## src/rtl/cpu_pkg.sv

```systemverilog
// Shared CPU definitions: datapath width, reset vector, NOP encoding,
// RV32 major opcodes and the fetch-stage state type.
package cpu_pkg;

    localparam int          XLEN      = 32;
    localparam logic [31:0] RESET_PC  = 32'h0000_0000;
    localparam logic [31:0] NOP_INSTR = 32'h0000_0013;

    localparam logic [6:0] OP_LUI    = 7'h37;
    localparam logic [6:0] OP_AUIPC  = 7'h17;
    localparam logic [6:0] OP_JAL    = 7'h6F;
    localparam logic [6:0] OP_JALR   = 7'h67;
    localparam logic [6:0] OP_BRANCH = 7'h63;
    localparam logic [6:0] OP_LOAD   = 7'h03;
    localparam logic [6:0] OP_STORE  = 7'h23;
    localparam logic [6:0] OP_IMM    = 7'h13;
    localparam logic [6:0] OP_REG    = 7'h33;

    typedef enum logic [1:0] {
        RST_IDLE,
        FETCH,
        HOLD
    } fetch_state_t;

endpackage

```

## src/rtl/if_stage_if.sv

```systemverilog
// Instruction-memory fetch bus: request/address out, same-cycle ready/data back.
interface if_stage_if #(
    parameter int XLEN = 32
) ();
    logic            imem_req;
    logic [XLEN-1:0] imem_addr;
    logic            imem_ready;
    logic [31:0]     imem_rdata;

    modport master (
        output imem_req,
        output imem_addr,
        input  imem_ready,
        input  imem_rdata
    );

    modport slave (
        input  imem_req,
        input  imem_addr,
        output imem_ready,
        output imem_rdata
    );
endinterface

```

## src/rtl/if_stage_instr_fields.sv

```systemverilog
// Combinational split of the held instruction into the fields used by control.
module instr_fields #(
    parameter int OPLEN = 7
) (
    input  logic [31:0]      instr,
    output logic [OPLEN-1:0] op,
    output logic [2:0]       funct3,
    output logic [6:0]       funct7,
    output logic [4:0]       rd,
    output logic [4:0]       rs1,
    output logic [4:0]       rs2
);
    assign op     = instr[OPLEN-1:0];
    assign rd     = instr[11:7];
    assign funct3 = instr[14:12];
    assign rs1    = instr[19:15];
    assign rs2    = instr[24:20];
    assign funct7 = instr[31:25];
endmodule

```

## src/rtl/if_stage.sv

```systemverilog
// Instruction fetch stage: one outstanding fetch, single-entry hold register
// towards decode, redirect handling with drop of in-flight responses.
module if_stage #(
    parameter int              XLEN     = cpu_pkg::XLEN,
    parameter logic [XLEN-1:0] RESET_PC = XLEN'(cpu_pkg::RESET_PC),
    parameter int              OPLEN    = 7
) (
    input  logic             clk,
    input  logic             rst_n,
    if_stage_if.master       imem,
    input  logic             redirect,
    input  logic [XLEN-1:0]  redirect_pc,
    input  logic             id_ready,
    output logic             id_valid,
    output logic [31:0]      id_instr,
    output logic [XLEN-1:0]  id_pc,
    output logic [OPLEN-1:0] op,
    output logic [2:0]       funct3,
    output logic [6:0]       funct7,
    output logic [4:0]       rd,
    output logic [4:0]       rs1,
    output logic [4:0]       rs2
);
    import cpu_pkg::*;

    fetch_state_t    state, state_n;
    logic [XLEN-1:0] pc, pc_n;
    logic [XLEN-1:0] pend_pc, pend_pc_n;
    logic            discard, discard_n;
    logic            id_valid_n;
    logic [31:0]     id_instr_n;
    logic [XLEN-1:0] id_pc_n;
    logic [XLEN-1:0] redirect_tgt;
    logic            unused_redirect_lsbs;

    assign redirect_tgt         = {redirect_pc[XLEN-1:2], 2'b00};
    assign unused_redirect_lsbs = ^redirect_pc[1:0];

    // pc only moves on response or in HOLD, so the address stays put while a request waits
    assign imem.imem_req  = (state == FETCH);
    assign imem.imem_addr = pc;

    always_ff @(posedge clk or negedge rst_n) begin
        if (!rst_n) begin
            state    <= RST_IDLE;
            pc       <= RESET_PC;
            pend_pc  <= RESET_PC;
            discard  <= 1'b0;
            id_valid <= 1'b0;
            id_instr <= NOP_INSTR;
            id_pc    <= RESET_PC;
        end else begin
            state    <= state_n;
            pc       <= pc_n;
            pend_pc  <= pend_pc_n;
            discard  <= discard_n;
            id_valid <= id_valid_n;
            id_instr <= id_instr_n;
            id_pc    <= id_pc_n;
        end
    end

    always_comb begin
        state_n    = state;
        pc_n       = pc;
        pend_pc_n  = pend_pc;
        discard_n  = discard;
        id_valid_n = id_valid;
        id_instr_n = id_instr;
        id_pc_n    = id_pc;
        case (state)
            RST_IDLE: begin
                state_n = FETCH;
                pc_n    = RESET_PC;
            end
            FETCH: begin
                if (imem.imem_ready) begin
                    if (discard || redirect) begin
                        // a redirect arriving with the response supersedes any older pending target
                        pc_n      = redirect ? redirect_tgt : pend_pc;
                        discard_n = 1'b0;
                    end else begin
                        id_instr_n = imem.imem_rdata;
                        id_pc_n    = pc;
                        id_valid_n = 1'b1;
                        pc_n       = pc + XLEN'(4);
                        state_n    = HOLD;
                    end
                end else if (redirect) begin
                    pend_pc_n = redirect_tgt;
                    discard_n = 1'b1;
                end
            end
            HOLD: begin
                if (redirect) begin
                    id_valid_n = 1'b0;
                    pc_n       = redirect_tgt;
                    state_n    = FETCH;
                end else if (id_ready) begin
                    id_valid_n = 1'b0;
                    state_n    = FETCH;
                end
            end
            default: state_n = RST_IDLE;
        endcase
    end

    instr_fields #(
        .OPLEN(OPLEN)
    ) u_fields (
        .instr (id_instr),
        .op    (op),
        .funct3(funct3),
        .funct7(funct7),
        .rd    (rd),
        .rs1   (rs1),
        .rs2   (rs2)
    );
endmodule
```

## src/flat_wrapper.sv

```systemverilog
// flat-port wrapper written by rule: the top's interface ports become plain ports
module if_stage_flat import cpu_pkg::*;
#(
    parameter int              XLEN     = cpu_pkg::XLEN,
    parameter logic [XLEN-1:0] RESET_PC = XLEN'(cpu_pkg::RESET_PC),
    parameter int              OPLEN    = 7
)
  (clk, rst_n, redirect, redirect_pc, id_ready, id_valid, id_instr, id_pc, op, funct3, funct7, rd, rs1, rs2, imem_imem_req, imem_imem_addr, imem_imem_ready, imem_imem_rdata);
  if_stage_if #(.XLEN(XLEN)) imem_i ();
  input  logic clk;
  input  logic rst_n;
  input  logic redirect;
  input  logic [XLEN-1:0] redirect_pc;
  input  logic id_ready;
  output logic id_valid;
  output logic [31:0] id_instr;
  output logic [XLEN-1:0] id_pc;
  output logic [OPLEN-1:0] op;
  output logic [2:0] funct3;
  output logic [6:0] funct7;
  output logic [4:0] rd;
  output logic [4:0] rs1;
  output logic [4:0] rs2;
  output wire logic [$bits(imem_i.imem_req)-1:0] imem_imem_req;
  output wire logic [$bits(imem_i.imem_addr)-1:0] imem_imem_addr;
  input wire logic [$bits(imem_i.imem_ready)-1:0] imem_imem_ready;
  input wire logic [$bits(imem_i.imem_rdata)-1:0] imem_imem_rdata;
  assign imem_imem_req = imem_i.imem_req;
  assign imem_imem_addr = imem_i.imem_addr;
  assign imem_i.imem_ready = imem_imem_ready;
  assign imem_i.imem_rdata = imem_imem_rdata;
  if_stage #(.XLEN(XLEN), .RESET_PC(RESET_PC), .OPLEN(OPLEN)) u_core (.clk(clk), .rst_n(rst_n), .imem(imem_i), .redirect(redirect), .redirect_pc(redirect_pc), .id_ready(id_ready), .id_valid(id_valid), .id_instr(id_instr), .id_pc(id_pc), .op(op), .funct3(funct3), .funct7(funct7), .rd(rd), .rs1(rs1), .rs2(rs2));
endmodule
```

## config.mk

```make
export PLATFORM = asap7
export DESIGN_NAME = if_stage_flat
export DESIGN_NICKNAME = d
export VERILOG_FILES = /design/src/rtl/cpu_pkg.sv /design/src/rtl/if_stage_if.sv /design/src/rtl/if_stage_instr_fields.sv /design/src/rtl/if_stage.sv /design/src/flat_wrapper.sv
export SDC_FILE = /design/constraint.sdc
export NUM_CORES = 1
export LEC_CHECK = 0
export BUFFER_PORTS_ARGS = -buffer_cell BUFx4_ASAP7_75t_R
export CORE_ASPECT_RATIO = 0.8
export CORE_MARGIN = 1
export CORE_UTILIZATION = 41
export CORNER = TC
export CTS_BUF_LIST = BUFx16f_ASAP7_75t_R
export DETAILED_ROUTE_END_ITERATION = 10
export PLACE_DENSITY = 0.73
export SLEW_MARGIN = 20
export SYNTH_ARGS = -nofsm -noshare
export SYNTH_HDL_FRONTEND = slang
export SYNTH_HIERARCHICAL = 1
export SYNTH_MINIMUM_KEEP_SIZE = 0
export SYNTH_SLANG_ARGS = --single-unit
```

## constraint.sdc

```tcl
# times in ps, capacitances in fF
create_clock -name clk -period 432 [get_ports clk]
set_input_delay 86.4 -clock clk [delete_from_list [all_inputs] [get_ports clk]]
set_output_delay 86.4 -clock clk [all_outputs]
set_load 5 [all_outputs]
```

==> results of run 1 <==
-- placed cells by master (no fill, tap or decap), types with 6 or more instances in the layout --
cell type,netlist,routed
OR5x1_ASAP7_75t_R,7,7
AOI21x1_ASAP7_75t_R,6,6
OA21x2_ASAP7_75t_R,44,44
OR4x1_ASAP7_75t_R,14,14
OA211x2_ASAP7_75t_R,8,8
NOR3x1_ASAP7_75t_R,11,11
AO221x1_ASAP7_75t_R,13,13
AO22x1_ASAP7_75t_R,13,13
AO21x1_ASAP7_75t_R,94,94
INVx1_ASAP7_75t_R,121,121
DFFASRHQNx1_ASAP7_75t_R,132,132
AO32x1_ASAP7_75t_R,6,6
BUFx4_ASAP7_75t_R,0,196
AOI22x1_ASAP7_75t_R,14,14
OR3x1_ASAP7_75t_R,12,12
BUFx3_ASAP7_75t_R,3,13
BUFx16f_ASAP7_75t_R,0,17
INVx2_ASAP7_75t_R,0,8
OAI21x1_ASAP7_75t_R,10,10
NAND2x1_ASAP7_75t_R,42,42
NOR2x1_ASAP7_75t_R,44,44
OR2x2_ASAP7_75t_R,9,9
AND2x2_ASAP7_75t_R,41,41
TIEHIx1_ASAP7_75t_R,1,132
-- cells in the mapped netlist, types with 3 or more instances --
cell / instances
AO32x1_ASAP7_75t_R: 6
INVx1_ASAP7_75t_R: 121
AO22x1_ASAP7_75t_R: 13
DFFASRHQNx1_ASAP7_75t_R: 132
BUFx3_ASAP7_75t_R: 3
AOI211x1_ASAP7_75t_R: 3
OR5x1_ASAP7_75t_R: 7
BUFx2_ASAP7_75t_R: 75
NOR3x1_ASAP7_75t_R: 11
AO21x1_ASAP7_75t_R: 94
AO221x1_ASAP7_75t_R: 13
AOI22x1_ASAP7_75t_R: 14
OA21x2_ASAP7_75t_R: 44
AOI21x1_ASAP7_75t_R: 6
OR2x2_ASAP7_75t_R: 9
OAI21x1_ASAP7_75t_R: 10
AND3x1_ASAP7_75t_R: 4
AND2x2_ASAP7_75t_R: 41
OR4x1_ASAP7_75t_R: 14
NAND2x1_ASAP7_75t_R: 42
AO222x2_ASAP7_75t_R: 4
OR3x1_ASAP7_75t_R: 12
OA211x2_ASAP7_75t_R: 8
NOR2x1_ASAP7_75t_R: 44
-- per-stage QoR --
step                      instances  setup WS, ps
after global routing           1141         36.13
after detailed placement       1109         73.91
final                          1141         48.18
after floorplan                 873         109.2
after global placement         1109         73.22
after CTS                      1141         48.85
-- cell families after synthesis --
| kind of cell | count (synthesis) | synth area share (%) |
|---|---|---|
| AND/OR/NAND/NOR | 188 | 17.22 |
| other | 1 | 0.04244 |
| flip-flops | 132 | 48.55 |
| buffers and inverters | 201 | 10.98 |
| AO/OA/AOI/OAI | 220 | 23.21 |
-- area by class of cell --
class | count | area share (%)
Timing Repair Buffer | 212 | 16.11
Tap cell | 104 | 2.264
Multi-Input combinational cell | 408 | 31.10
Sequential cell | 132 | 37.35
Clock inverter | 15 | 0.8488
Inverter | 121 | 3.950
Clock buffer | 17 | 4.070
Tie cell | 132 | 4.309
-- registers in the layout, summed over array words and instances, names as in the netlist --
signal and flops:
u_core/imem.imem_addr 32, u_core/discard 1, u_core/id_valid 1, u_core/id_pc 32, u_core/id_instr 32, u_core/pend_pc 32
u_core/state 2
-- worst max-delay path: cells and delay by family, from the launching register on --
kind	cells	cell delay (ps)
buffers and inverters	3	106
flip-flops	1	84
AND/OR/NAND/NOR	1	43
-- per-layer routing --
layer  global-route usage (%)  share of wire (%)  routed length, um  vias up
M1                          -                  -                  -     2869
M2                      24.06                 41               1016     4324
M3                      16.16                 43               1057      574
M4                      3.337                 13                318       80
M5                      2.250                2.6                 64        0
M6                          0                  0                  0        0
M7                          0                  0                  0        -
-- final timing paths --
kind | start | end | cells past startpoint
max | u_core/state[0]$_DFFE_PN0P_ | imem_imem_req | 4
min | imem_imem_ready | u_core/discard$_DFFE_PN0P_ | 2
max reg2reg | u_core/imem.imem_addr[2]$_DFFE_PN0P_ | u_core/imem.imem_addr[28]$_DFFE_PN0P_ | 5
min reg2reg | u_core/pend_pc[1]$_DFFE_PN0P_ | u_core/pend_pc[1]$_DFFE_PN0P_ | 1
max in group asynchronous | rst_n | u_core/id_instr[5]$_DFFE_PN0P_ | 2
min in group asynchronous | rst_n | u_core/id_instr[3]$_DFFE_PN0P_ | 1
-- where the power goes --
group / total (uW) / switching [uW] / internal, uW
clock: 455 / 174 / 281
sequential: 685 / 118 / 567
combinational: 1140 / 643 / 495
==> impl.org, run 1 <==
** Hold path
- Worst min-delay path class :: in2reg

** Clock tree
- Post-CTS sizing :: 0
- CTS tree :: done
- Clk pin slew, worst setup/hold paths :: between 10 and 15 ps
- In this run the number of H-tree levels came out at 4.
- Sinks on Clock Net :: approximately 130
- CTS root buffer :: BUFx16f_ASAP7_75t_R
- Maximum count of clock buffers along a single path :: 2
- Post-CTS setup buffers :: 0
- Cts hold-fix bufs :: 0
- At the later pin of the worst-skew pair, clock insertion delay measures about 60 ps.
- TritonCTS buffer count :: 17

** Yosys
- The number of different library cells used by synthesis comes to 32.
- Cell accounting for the most synthesized area :: DFFASRHQNx1_ASAP7_75t_R
- Counting flops and latches in the post-synthesis netlist gives 132.
- Count of synthesis-stage warnings from yosys :: 34
- Most area-consuming cells after synthesis :: DFFASRHQNx1_ASAP7_75t_R, AO21x1_ASAP7_75t_R, BUFx2_ASAP7_75t_R, INVx1_ASAP7_75t_R, OA21x2_ASAP7_75t_R
- Area share of the leading cell type in the synthesized netlist :: between 40% and 50%
- Portion of the post-synthesis area used by sequential elements :: about half
- In the synthesized netlist the dominant register cell turns out to be DFFASRHQNx1_ASAP7_75t_R.
- Counting flops with an async set or reset pin after synthesis yields a share of 100.0%.
- The synthesized netlist occupies a cell area of ~100 um^2.
- A synthesized cell averages 0.1389 um^2.
- Number of standard cells after synthesis :: 742

** Detailed routing
- Final wirelength :: approximately 2.5 mm
- After detailed routing, the average wire length per cell comes to approximately 2.2 um.
- For this run, the detailed router's first-pass iteration total came to 4.
- In this run, the number of DRC markers left after iteration 0 of detailed routing was just under 300.
- Via count :: 7847
- Via density per instance :: between 6 and 7
- ANT nets after route :: 0
- Detailed-route DRC error count :: 0

** Pwr
- In this run the power density over the cells is between 15000 and 20000 nW/um^2.
- The design draws 2279 uW.
- In this run the static leakage power is approximately 0.098 uW.
- The worst-case IR drop observed on VDD is ~5.5 mV.

** Place
- IO Port Bufs :: ~200
- Once detailed placement completed, the half-perimeter wirelength came to 1.818 mm.
- Routability-driven placement finished with a final weighted congestion of between 0.5 and 0.6.
- Area of placed instances :: between 100 and 150 um^2

** Die
- The die covers roughly 320 um^2.
- Standard-cell rows :: 52
- During I/O placement, the number of pins put on the boundary was ~200.
- Initial core utilization :: between 40% and 50%
- Measured along the y axis, the die boundary spans around 16 um.
- Die W :: about 20 um
- The core region is between 200 and 250 um^2.

** Cells and area
- Post-route cell area :: 134.0 um^2
- The layout has between 1000 and 1500 filler cells.
- In the final layout, the share of cells above drive strength 1 is about a third.
- The area growth from synthesis to layout is 29.99%.
- Post-layout util :: 54.04%
- Combined flip-flop and latch cell area :: 50.04 um^2
- Net count reported at finish :: roughly 1100
- Antenna fix cells :: 0
- Summing all multi-input logic gate instances after layout gives around 42 um^2.

** Worst setup path
- In this run the register-to-register setup slack is between 70 and 80 ps.
- Category of the critical setup timing path :: reg2out
- Max stage delay cell, worst path :: DFFASRHQNx1_ASAP7_75t_R
- Walking the worst path, the cells encountered are INVx1, AND2x2, BUFx3, BUFx4.
- The worst setup path is launched from a flop.
- Crit path largest cell delay :: around 84 ps
- Along the worst path, the maximum fanout reaches 12.
- Crit path capture type :: output port
- Critical Path RT :: around 350 ps
- Data arrives at the worst endpoint at slightly below 300 ps.

** Global route
- Entering global routing, the biggest net connects 80 pins.
- Leftover overflow at the end of global routing :: 0
- In the global route stage, overall resource usage came out at 9.243%.
- Vias in the first global route :: about 7000
- The first global-routing pass estimated 3.724 mm of wire.

** STA
- Final period demand of the worst path :: 383.8 ps
- In the final timing run, aggregate negative setup slack is 0 ps.
- For the pin with the worst max-slew slack, the measured transition is about 230 ps.
- Setup violations remaining at the end of the flow were counted as 0.
- Setup repair after global routing missed its margin :: false
- The final number of hold-violating endpoints came to 0.
- Max Transition Viols Final :: 0
- Hold is met by 48.09 ps.
- Final cycle utilization of the critical path :: 88.85%
- Fmax :: ~2.6 GHz
- In this run the tightest slew margin relative to its limit is between 20 and 30%.
- Fin Clk Skew :: a little over 7 ps

** Job
- Max capacitance violation total :: 0

** Status
- The flow ran to the end, and the final reports show no timing, DRC or antenna violations.
No activity file was read; power rests on OpenSTA's default activity.
==> run 2, diff against run 1 <==
--- a/config.mk
+++ b/config.mk
@@ -6,13 +6,15 @@
 export NUM_CORES = 1
 export LEC_CHECK = 0
 export BUFFER_PORTS_ARGS = -buffer_cell BUFx4_ASAP7_75t_R
+export CELL_PAD_IN_SITES_DETAIL_PLACEMENT = 1
+export CELL_PAD_IN_SITES_GLOBAL_PLACEMENT = 1
 export CORE_ASPECT_RATIO = 0.8
 export CORE_MARGIN = 1
 export CORE_UTILIZATION = 41
 export CORNER = TC
 export CTS_BUF_LIST = BUFx16f_ASAP7_75t_R
 export DETAILED_ROUTE_END_ITERATION = 10
-export PLACE_DENSITY = 0.73
+export PLACE_DENSITY = 0.87
 export SLEW_MARGIN = 20
 export SYNTH_ARGS = -nofsm -noshare
 export SYNTH_HDL_FRONTEND = slang
==> run 2 against run 1 <==
Combinational power about the same. Clock skew is 1.1 ps lower. Core utilization hardly changed. Final area hardly changed. Clock power grew 0.9%. Global-route usage grew 0.95 points. Worst setup slack improved by 19 ps. Sequential cell count is the same. Critical path type is now reg2reg. Maximum frequency grew 5.1%. Die area unchanged. Sequential power about the same. First-iteration DRC count is 1.3% lower. Largest power group unchanged.
==> impl.org, run 2 (synthesis results as in run 1) <==
** Detailed routing
- Dividing the detail-routed wire length by the instance count gives around 2.4 um.
- Dividing the detail-routed via count by the number of cells gives between 6 and 7.
- Via count :: 7957
- The routed design has 2.691 mm of wire.
- Number of DRC markers in iteration 0 :: 293
- After detailed routing, the number of remaining DRC violations is 0.
- ANT nets after route :: 0
- First-pass detailed-route iteration total :: 4

** Clock tree
- The longest clock path from root to sink contains 2 buffers.
- TritonCTS built the clock tree.
- The H-tree was split into 4 levels.
- The later pin in the worst-skew pair is clocked with a latency of between 50 and 60 ps.
- Once the clock tree was built, the setup fixing pass inserted 0 buffers.
- Clock tree synthesis selected as its root buffer the cell BUFx16f_ASAP7_75t_R.
- Clk pin slew, worst setup/hold paths :: 12 ps
- The number of clock buffers added by TritonCTS is 17.
- The clock net in this run drives a total of approximately 130 sinks.
- In this run, post-CTS repair resized a total of 0 instances.
- For this design, the CTS-stage hold fixing added 0 buffers.

** Worst setup path
- Startpoint class of the critical path :: flop
- Crit path largest cell delay :: ~84 ps
- Largest fanout on the critical path :: 62
- Max stage delay cell, worst path :: DFFASRHQNx1_ASAP7_75t_R
- The number of buffers and inverters on the critical path is 3.
- Crit-path cells :: INVx1, AND2x2, BUFx3, AND3x1, BUFx6f, NOR2x1, AO21x1
- Critical Path RT :: about 480 ps
- Tracing the worst setup path back leads to its startpoint at u_core/state[0]$_DFFE_PN0P_.
- Critical Path AT :: a little over 400 ps
- On the critical path the largest part of the delay comes from buffers and inverters.
- Startpoint of the lowest-slack register-to-register path :: u_core/state[0]$_DFFE_PN0P_
- STA classifies the critical path endpoint as a flop.
- The setup path with the least slack is of type reg2reg.

** Global route
- Global routing finished with a remaining overflow of 0.
- The via count of the first global-routing pass was roughly 7400.
- Maximum number of pins on one net before global-route repair :: 81
- Global-route wire length before repair :: slightly above 4 mm
- For this run, the total global-route usage over all layers was measured as about a tenth.

** Pwr
- IR analysis of the VDD net gives a maximum drop of approximately 5.5 mV.
- Pwr per Cell Area :: about 17000 nW/um^2
- The analysis attributes to cell leakage a power of between 0.09 and 0.1 uW.

** STA
- The worst path uses 84.55% of the clock period.
- Setup violations remaining at the end of the flow were counted as 0.
- For the final database, setup skew stands at about 6 ps.
- Fmax :: approximately 2.7 GHz
- For the pin with the worst max-slew slack, the measured transition is ~240 ps.
- Slew Limit Headroom :: approximately a quarter
- The total count of max-transition violations in the final report came to 0.
- The final number of hold-violating endpoints was 0.
- Setup repair after global routing missed its margin :: false
- Hold is met by just under 40 ps.
- Counting I/O delays and the setup requirement, the final critical path takes between 300 and 400 ps.
- Aggregate negative setup slack :: 0 ps

** Place
- The wire-length estimate of the detail-placed layout is 1.989 mm.
- The congestion estimate from routability-driven global placement came to ~0.56.
- IO Port Bufs :: between 150 and 200

** Cells and area
- Fraction of layout instances using a drive strength above 1 :: 33.98%
- Post-layout util :: a little over half
- The number of antenna diodes in the final layout is 0.
- Leaving out fill and tap cells, the most frequent cell in the layout is BUFx4_ASAP7_75t_R.
- The library cells used most frequently in the layout, excluding fill and tap cells, are BUFx4_ASAP7_75t_R, DFFASRHQNx1_ASAP7_75t_R, TIEHIx1_ASAP7_75t_R.
- From synthesis to final layout, the design area changed by 30.07%.
- Net count reported at finish :: ~1100

** Die
- From bottom edge to top edge, the die measures between 15 and 20 um.
- Area of the core region :: 247.9 um^2
- Die ar. :: roughly 320 um^2
- Top Ports :: between 150 and 200
- Initial core utilization :: between 40% and 50%
- After floorplanning, the core was divided into 52 placement rows.
- Measured along the x axis, the die boundary spans between 15 and 20 um.

** Hold path
- The worst hold path belongs to the class in2async.

** Status
- Result of the run :: completed

** Job
- Across the run, the number of max-cap violations was 0.
[run 2: worst paths after layout]
check / endpoint / slack, ps / depth (start not counted)
max: u_core/pend_pc[7]$_DFFE_PN0P_ / 67 / 7
min: u_core/id_instr[9]$_DFFE_PN0P_ / 39 / 1
max reg2reg: u_core/pend_pc[7]$_DFFE_PN0P_ / 67 / 7
min reg2reg: u_core/pend_pc[1]$_DFFE_PN0P_ / 60 / 1
max in group asynchronous: u_core/pend_pc[8]$_DFFE_PN0P_ / 220 / 2
min in group clk: u_core/discard$_DFFE_PN0P_ / 50 / 2
[run 2: metal layers]
layer / share of wire (%) / wire length (um) / track usage, %
M2: 40 / 1064 / 25.28
M3: 46 / 1231 / 19.14
M4: 13 / 348 / 4.025
M5: 1.8 / 48 / 1.710
M6: 0 / 0 / 0
M7: 0 / 0 / 0
[run 2: metrics by stage]
stage                     setup WS, ps  power [uW]  instances  area (um^2)
after floorplan                  109.2        1471        873        108.8
after global routing             54.19        2359       1140        134.1
final                            66.76        2292       1140        134.1
after detailed placement         74.04        1839       1108        127.5
after global placement           73.96        1823       1108        127.5
after CTS                        71.01        2299       1140        134.1
[run 2: report_power, final]
| group | switching [uW] | internal [uW] |
|---|---|---|
| Combinational | 653 | 495 |
| Sequential | 117 | 567 |
| Clock | 178 | 281 |
[run 2: layout make-up]
cell class / instances / area [um^2]
clock buffer: 17 / 5.453
clock inverter: 15 / 1.137
fill: 1711 / 113.9
inverter: 121 / 5.293
multi-input combinational: 408 / 41.67
sequential: 132 / 50.04
tap: 104 / 3.033
tie: 132 / 5.774
timing repair buffer: 211 / 21.67
==> run 3, diff against run 2 <==
--- a/config.mk
+++ b/config.mk
@@ -10,7 +10,7 @@
 export CELL_PAD_IN_SITES_GLOBAL_PLACEMENT = 1
 export CORE_ASPECT_RATIO = 0.8
 export CORE_MARGIN = 1
-export CORE_UTILIZATION = 41
+export CORE_UTILIZATION = 39
 export CORNER = TC
 export CTS_BUF_LIST = BUFx16f_ASAP7_75t_R
 export DETAILED_ROUTE_END_ITERATION = 10
==> constraint.sdc (replaced) <==
# times in ps, capacitances in fF
create_clock -name clk -period 310 [get_ports clk]
set_input_delay 62 -clock clk [delete_from_list [all_inputs] [get_ports clk]]
set_output_delay 62 -clock clk [all_outputs]
set_load 5 [all_outputs]
==> run 3 against run 2 <==
Via count increased by 3.4%. Core utilization decreased by 0.64 points. Final area up 3.5%. Sequential power up 32%. Critical path depth decreased by 1. Final cell count is 3.9% higher. Non-clock buffer count is 43 higher. Sequential share of layout area down 1.3 points. Hold slack worse by 20 ps. Maximum frequency grew 20%. Critical endpoint is now u_core/imem.imem_addr[30]$_DFFE_PN0P_. Largest cell class unchanged.
==> impl.org, run 3 (synthesis results as in run 1) <==
** Worst setup path
- Number of cell instances on the worst register-to-register path :: 6
- STA classifies the critical path endpoint as a flop.
- Reg2Reg Setup Slack :: 6 ps
- Top cell by count, worst path :: OR4x1_ASAP7_75t_R
- Data on the critical path is required at its endpoint by ~350 ps.
- The signal on the critical path passes through BUFx3, OR5x1, OR4x1, OR4x1, OA221x2, OAI22x1.
- Crit path max-delay family :: simple AND/OR/NAND/NOR gates
- Sum of buffers and inverters on the critical path :: 1
- Category of the critical setup timing path :: reg2reg
- The worst setup path is launched from a flop.
- For the worst setup path, the data arrival time is roughly 340 ps.
- Reg2Reg Capture Point :: u_core/imem.imem_addr[30]$_DFFE_PN0P_
- Max stage delay cell, worst path :: DFFASRHQNx1_ASAP7_75t_R
- Largest fanout on the critical path :: 4
- In this run the critical register-to-register path is launched from u_core/imem.imem_addr[17]$_DFFE_PN0P_.
- On the worst path, the slowest cell contributes a delay of between 70 and 80 ps.
- Crit. Startpoint :: u_core/imem.imem_addr[17]$_DFFE_PN0P_

** Die
- around 200 I/O pins were placed.
- Die ar. :: between 300 and 400 um^2
- The die is ~17 um tall.
- The core region is 259.6 um^2.
- The initial utilization of the core area, before any placement, comes to approximately two fifths.
- The floorplan step set the die width to approximately 20 um.
- Row generation in the floorplan step produced 53 rows.

** Clock tree
- CTS tree :: done
- Cts hold-fix bufs :: 0
- The clock passes through at most 2 buffers.
- Clock latency on the worst-skew pair, taken at its later pin, is between 60 and 70 ps.
- Sinks on Clock Net :: 132
- CTS built an H-tree with a depth of 4.
- CTS root buffer :: BUFx16f_ASAP7_75t_R
- TritonCTS buffer count :: 17
- Clk pin slew, worst setup/hold paths :: 12 ps

** Detailed routing
- In the routed layout, each cell is associated on average with a via count of just under 7.
- Detailed-route DRC error count :: 0
- In this run, the number of DRC markers left after iteration 0 of detailed routing was 276.
- For this block, the routed nets add up to approximately 2.8 mm of wire.
- For this run, the detailed router's first-pass iteration total came to 4.
- ANT nets after route :: 0
- Dividing the detail-routed wire length by the instance count gives 2.365 um.
- For this block, the via count after detailed routing is between 8000 and 9000.

** STA
- Setup repair after global routing missed its margin :: false
- Measured against its own limit, the worst slew margin works out to about two thirds.
- For this run, the top clock speed supported by timing is ~3.3 GHz.
- The total count of max-transition violations in the final report came to 0.
- Across the routed clock network, the largest skew measured is 6.991 ps.
- Final cycle utilization of the critical path :: between 90% and 100%
- Final period demand of the worst path :: 304.2 ps
- Final hold violation count :: 0
- Worst hold margin :: 19.05 ps
- In the post-route analysis, the smallest setup slack over all paths is between 5 and 6 ps.
- Number of setup violations in the final report :: 0
- Slew at the pin closest to its max-slew limit :: between 100 and 150 ps

** Cells and area
- Multi-input logic area :: between 40 and 50 um^2
- The library cell used most frequently in the layout, excluding fill and tap cells, is BUFx4_ASAP7_75t_R.
- The finished layout holds 1185 standard cells, fillers aside.
- Summing all flip-flop and latch instances after layout gives about 50 um^2.
- Number of fillers in the final layout :: 1794
- Summing all non-filler instances in the final layout gives an area of approximately 140 um^2.
- Most frequent cells in the layout :: BUFx4_ASAP7_75t_R, DFFASRHQNx1_ASAP7_75t_R, TIEHIx1_ASAP7_75t_R
- Antenna fix cells :: 0
- Net count reported at finish :: roughly 1100
- For this run, the share of the core covered by cells in the final layout is a little over half.
- Area added between synthesis and finish :: 34.62%
- Fraction of layout instances using a drive strength above 1 :: between 30% and 40%

** Place
- The congestion estimate from routability-driven global placement came to 0.5657.
- OpenSTA, run right after detailed placement, puts the worst setup slack at 7.887 ps.
- Input and output buffers added on the ports amount to 196.
- Summed over all nets, the half-perimeter wirelength after detailed placement is 2.124 mm.
- Total placed cells including tap cells :: ~1200
- Area of placed instances :: between 100 and 150 um^2

** Pwr
- Pwr per Cell Area :: between 20000 and 25000 nW/um^2
- Max IR drop VDD :: 7.965 mV
- For this design the static power due to leakage is approximately 0.11 uW.

** Global route
- In the global route stage, overall resource usage came out at 10.15%.
- The first global-routing pass estimated 4.283 mm of wire.
- Leftover overflow at the end of global routing :: 0
- The via count of the first global-routing pass came to 7666.
- Entering global routing, the biggest net connects 45 pins.

** Hold path
- Worst min-delay path class :: in2async

** Job
- Max-cap violations in this run came to 0.

** Status
- The run finished with clean final reports.
[run 3: cell types whose count changed in the layout (fill, tap and decap cells not counted), moves of 2 or more]
cell,delta
BUFx3_ASAP7_75t_R,+37
BUFx6f_ASAP7_75t_R,+6
INVx2_ASAP7_75t_R,-2
INVx6_ASAP7_75t_R,+2
CKINVDCx5p33_ASAP7_75t_R,+2
[run 3: worst max path at each step]
stage,cells past startpoint,endpoint
2_1_floorplan,7,u_core/imem.imem_addr[28]$_DFFE_PN0P_
3_5_place_dp,6,u_core/imem.imem_addr[30]$_DFFE_PN0P_
5_1_grt,7,u_core/id_instr[13]$_DFFE_PN0P_
6_report,6,u_core/imem.imem_addr[30]$_DFFE_PN0P_
4_1_cts,6,u_core/imem.imem_addr[30]$_DFFE_PN0P_
3_3_place_gp,6,u_core/imem.imem_addr[30]$_DFFE_PN0P_
[run 3: worst register-to-register path: cells and delay by family, from the launching register on]
| family | cells | stage delay, ps |
|---|---|---|
| simple gates | 3 | 136 |
| compound gates | 2 | 44 |
| flops | 1 | 72 |
| buf+inv | 1 | 31 |
[run 3: what timing repair did]
| action | CTS | global route |
|---|---|---|
| setup buffers | 2 | 0 |
| gates resized for setup | 1 | 1 |
| pin swaps | 0 | 1 |
| setup endpoints to repair | 2 | 2 |
[run 3: final cells by class]
| cell class | instances | share of cell area, % |
|---|---|---|
| Sequential cell | 132 | 36.07 |
| Tap cell | 106 | 2.228 |
| Multi-Input combinational cell | 408 | 30.04 |
| Clock buffer | 17 | 3.930 |
| Tie cell | 132 | 4.161 |
| Clock inverter | 15 | 1.240 |
| Timing Repair Buffer | 254 | 18.52 |
| Inverter | 121 | 3.815 |
[run 3: report_power, final]
group,internal (uW),switching (uW)
combinational,755,982
clock,397,259
sequential,790,114
[run 3: layer usage]
metal | track usage, % | wire length (um) | up-vias
M2 | 25.33 | 1092 | 4544
M3 | 19.17 | 1291 | 650
M7 | 0 | 0 | -
M6 | 0 | 0 | 0
M1 | - | - | 2953
M4 | 3.745 | 361 | 81
M5 | 1.751 | 57 | 0
[run 3: stage by stage]
step                      TNS (ps)  power, uW
after floorplan             -13.10       2050
after global placement           0       2618
after detailed placement         0       2645
after CTS                        0       3309
after global routing             0       3395
final                            0       3297
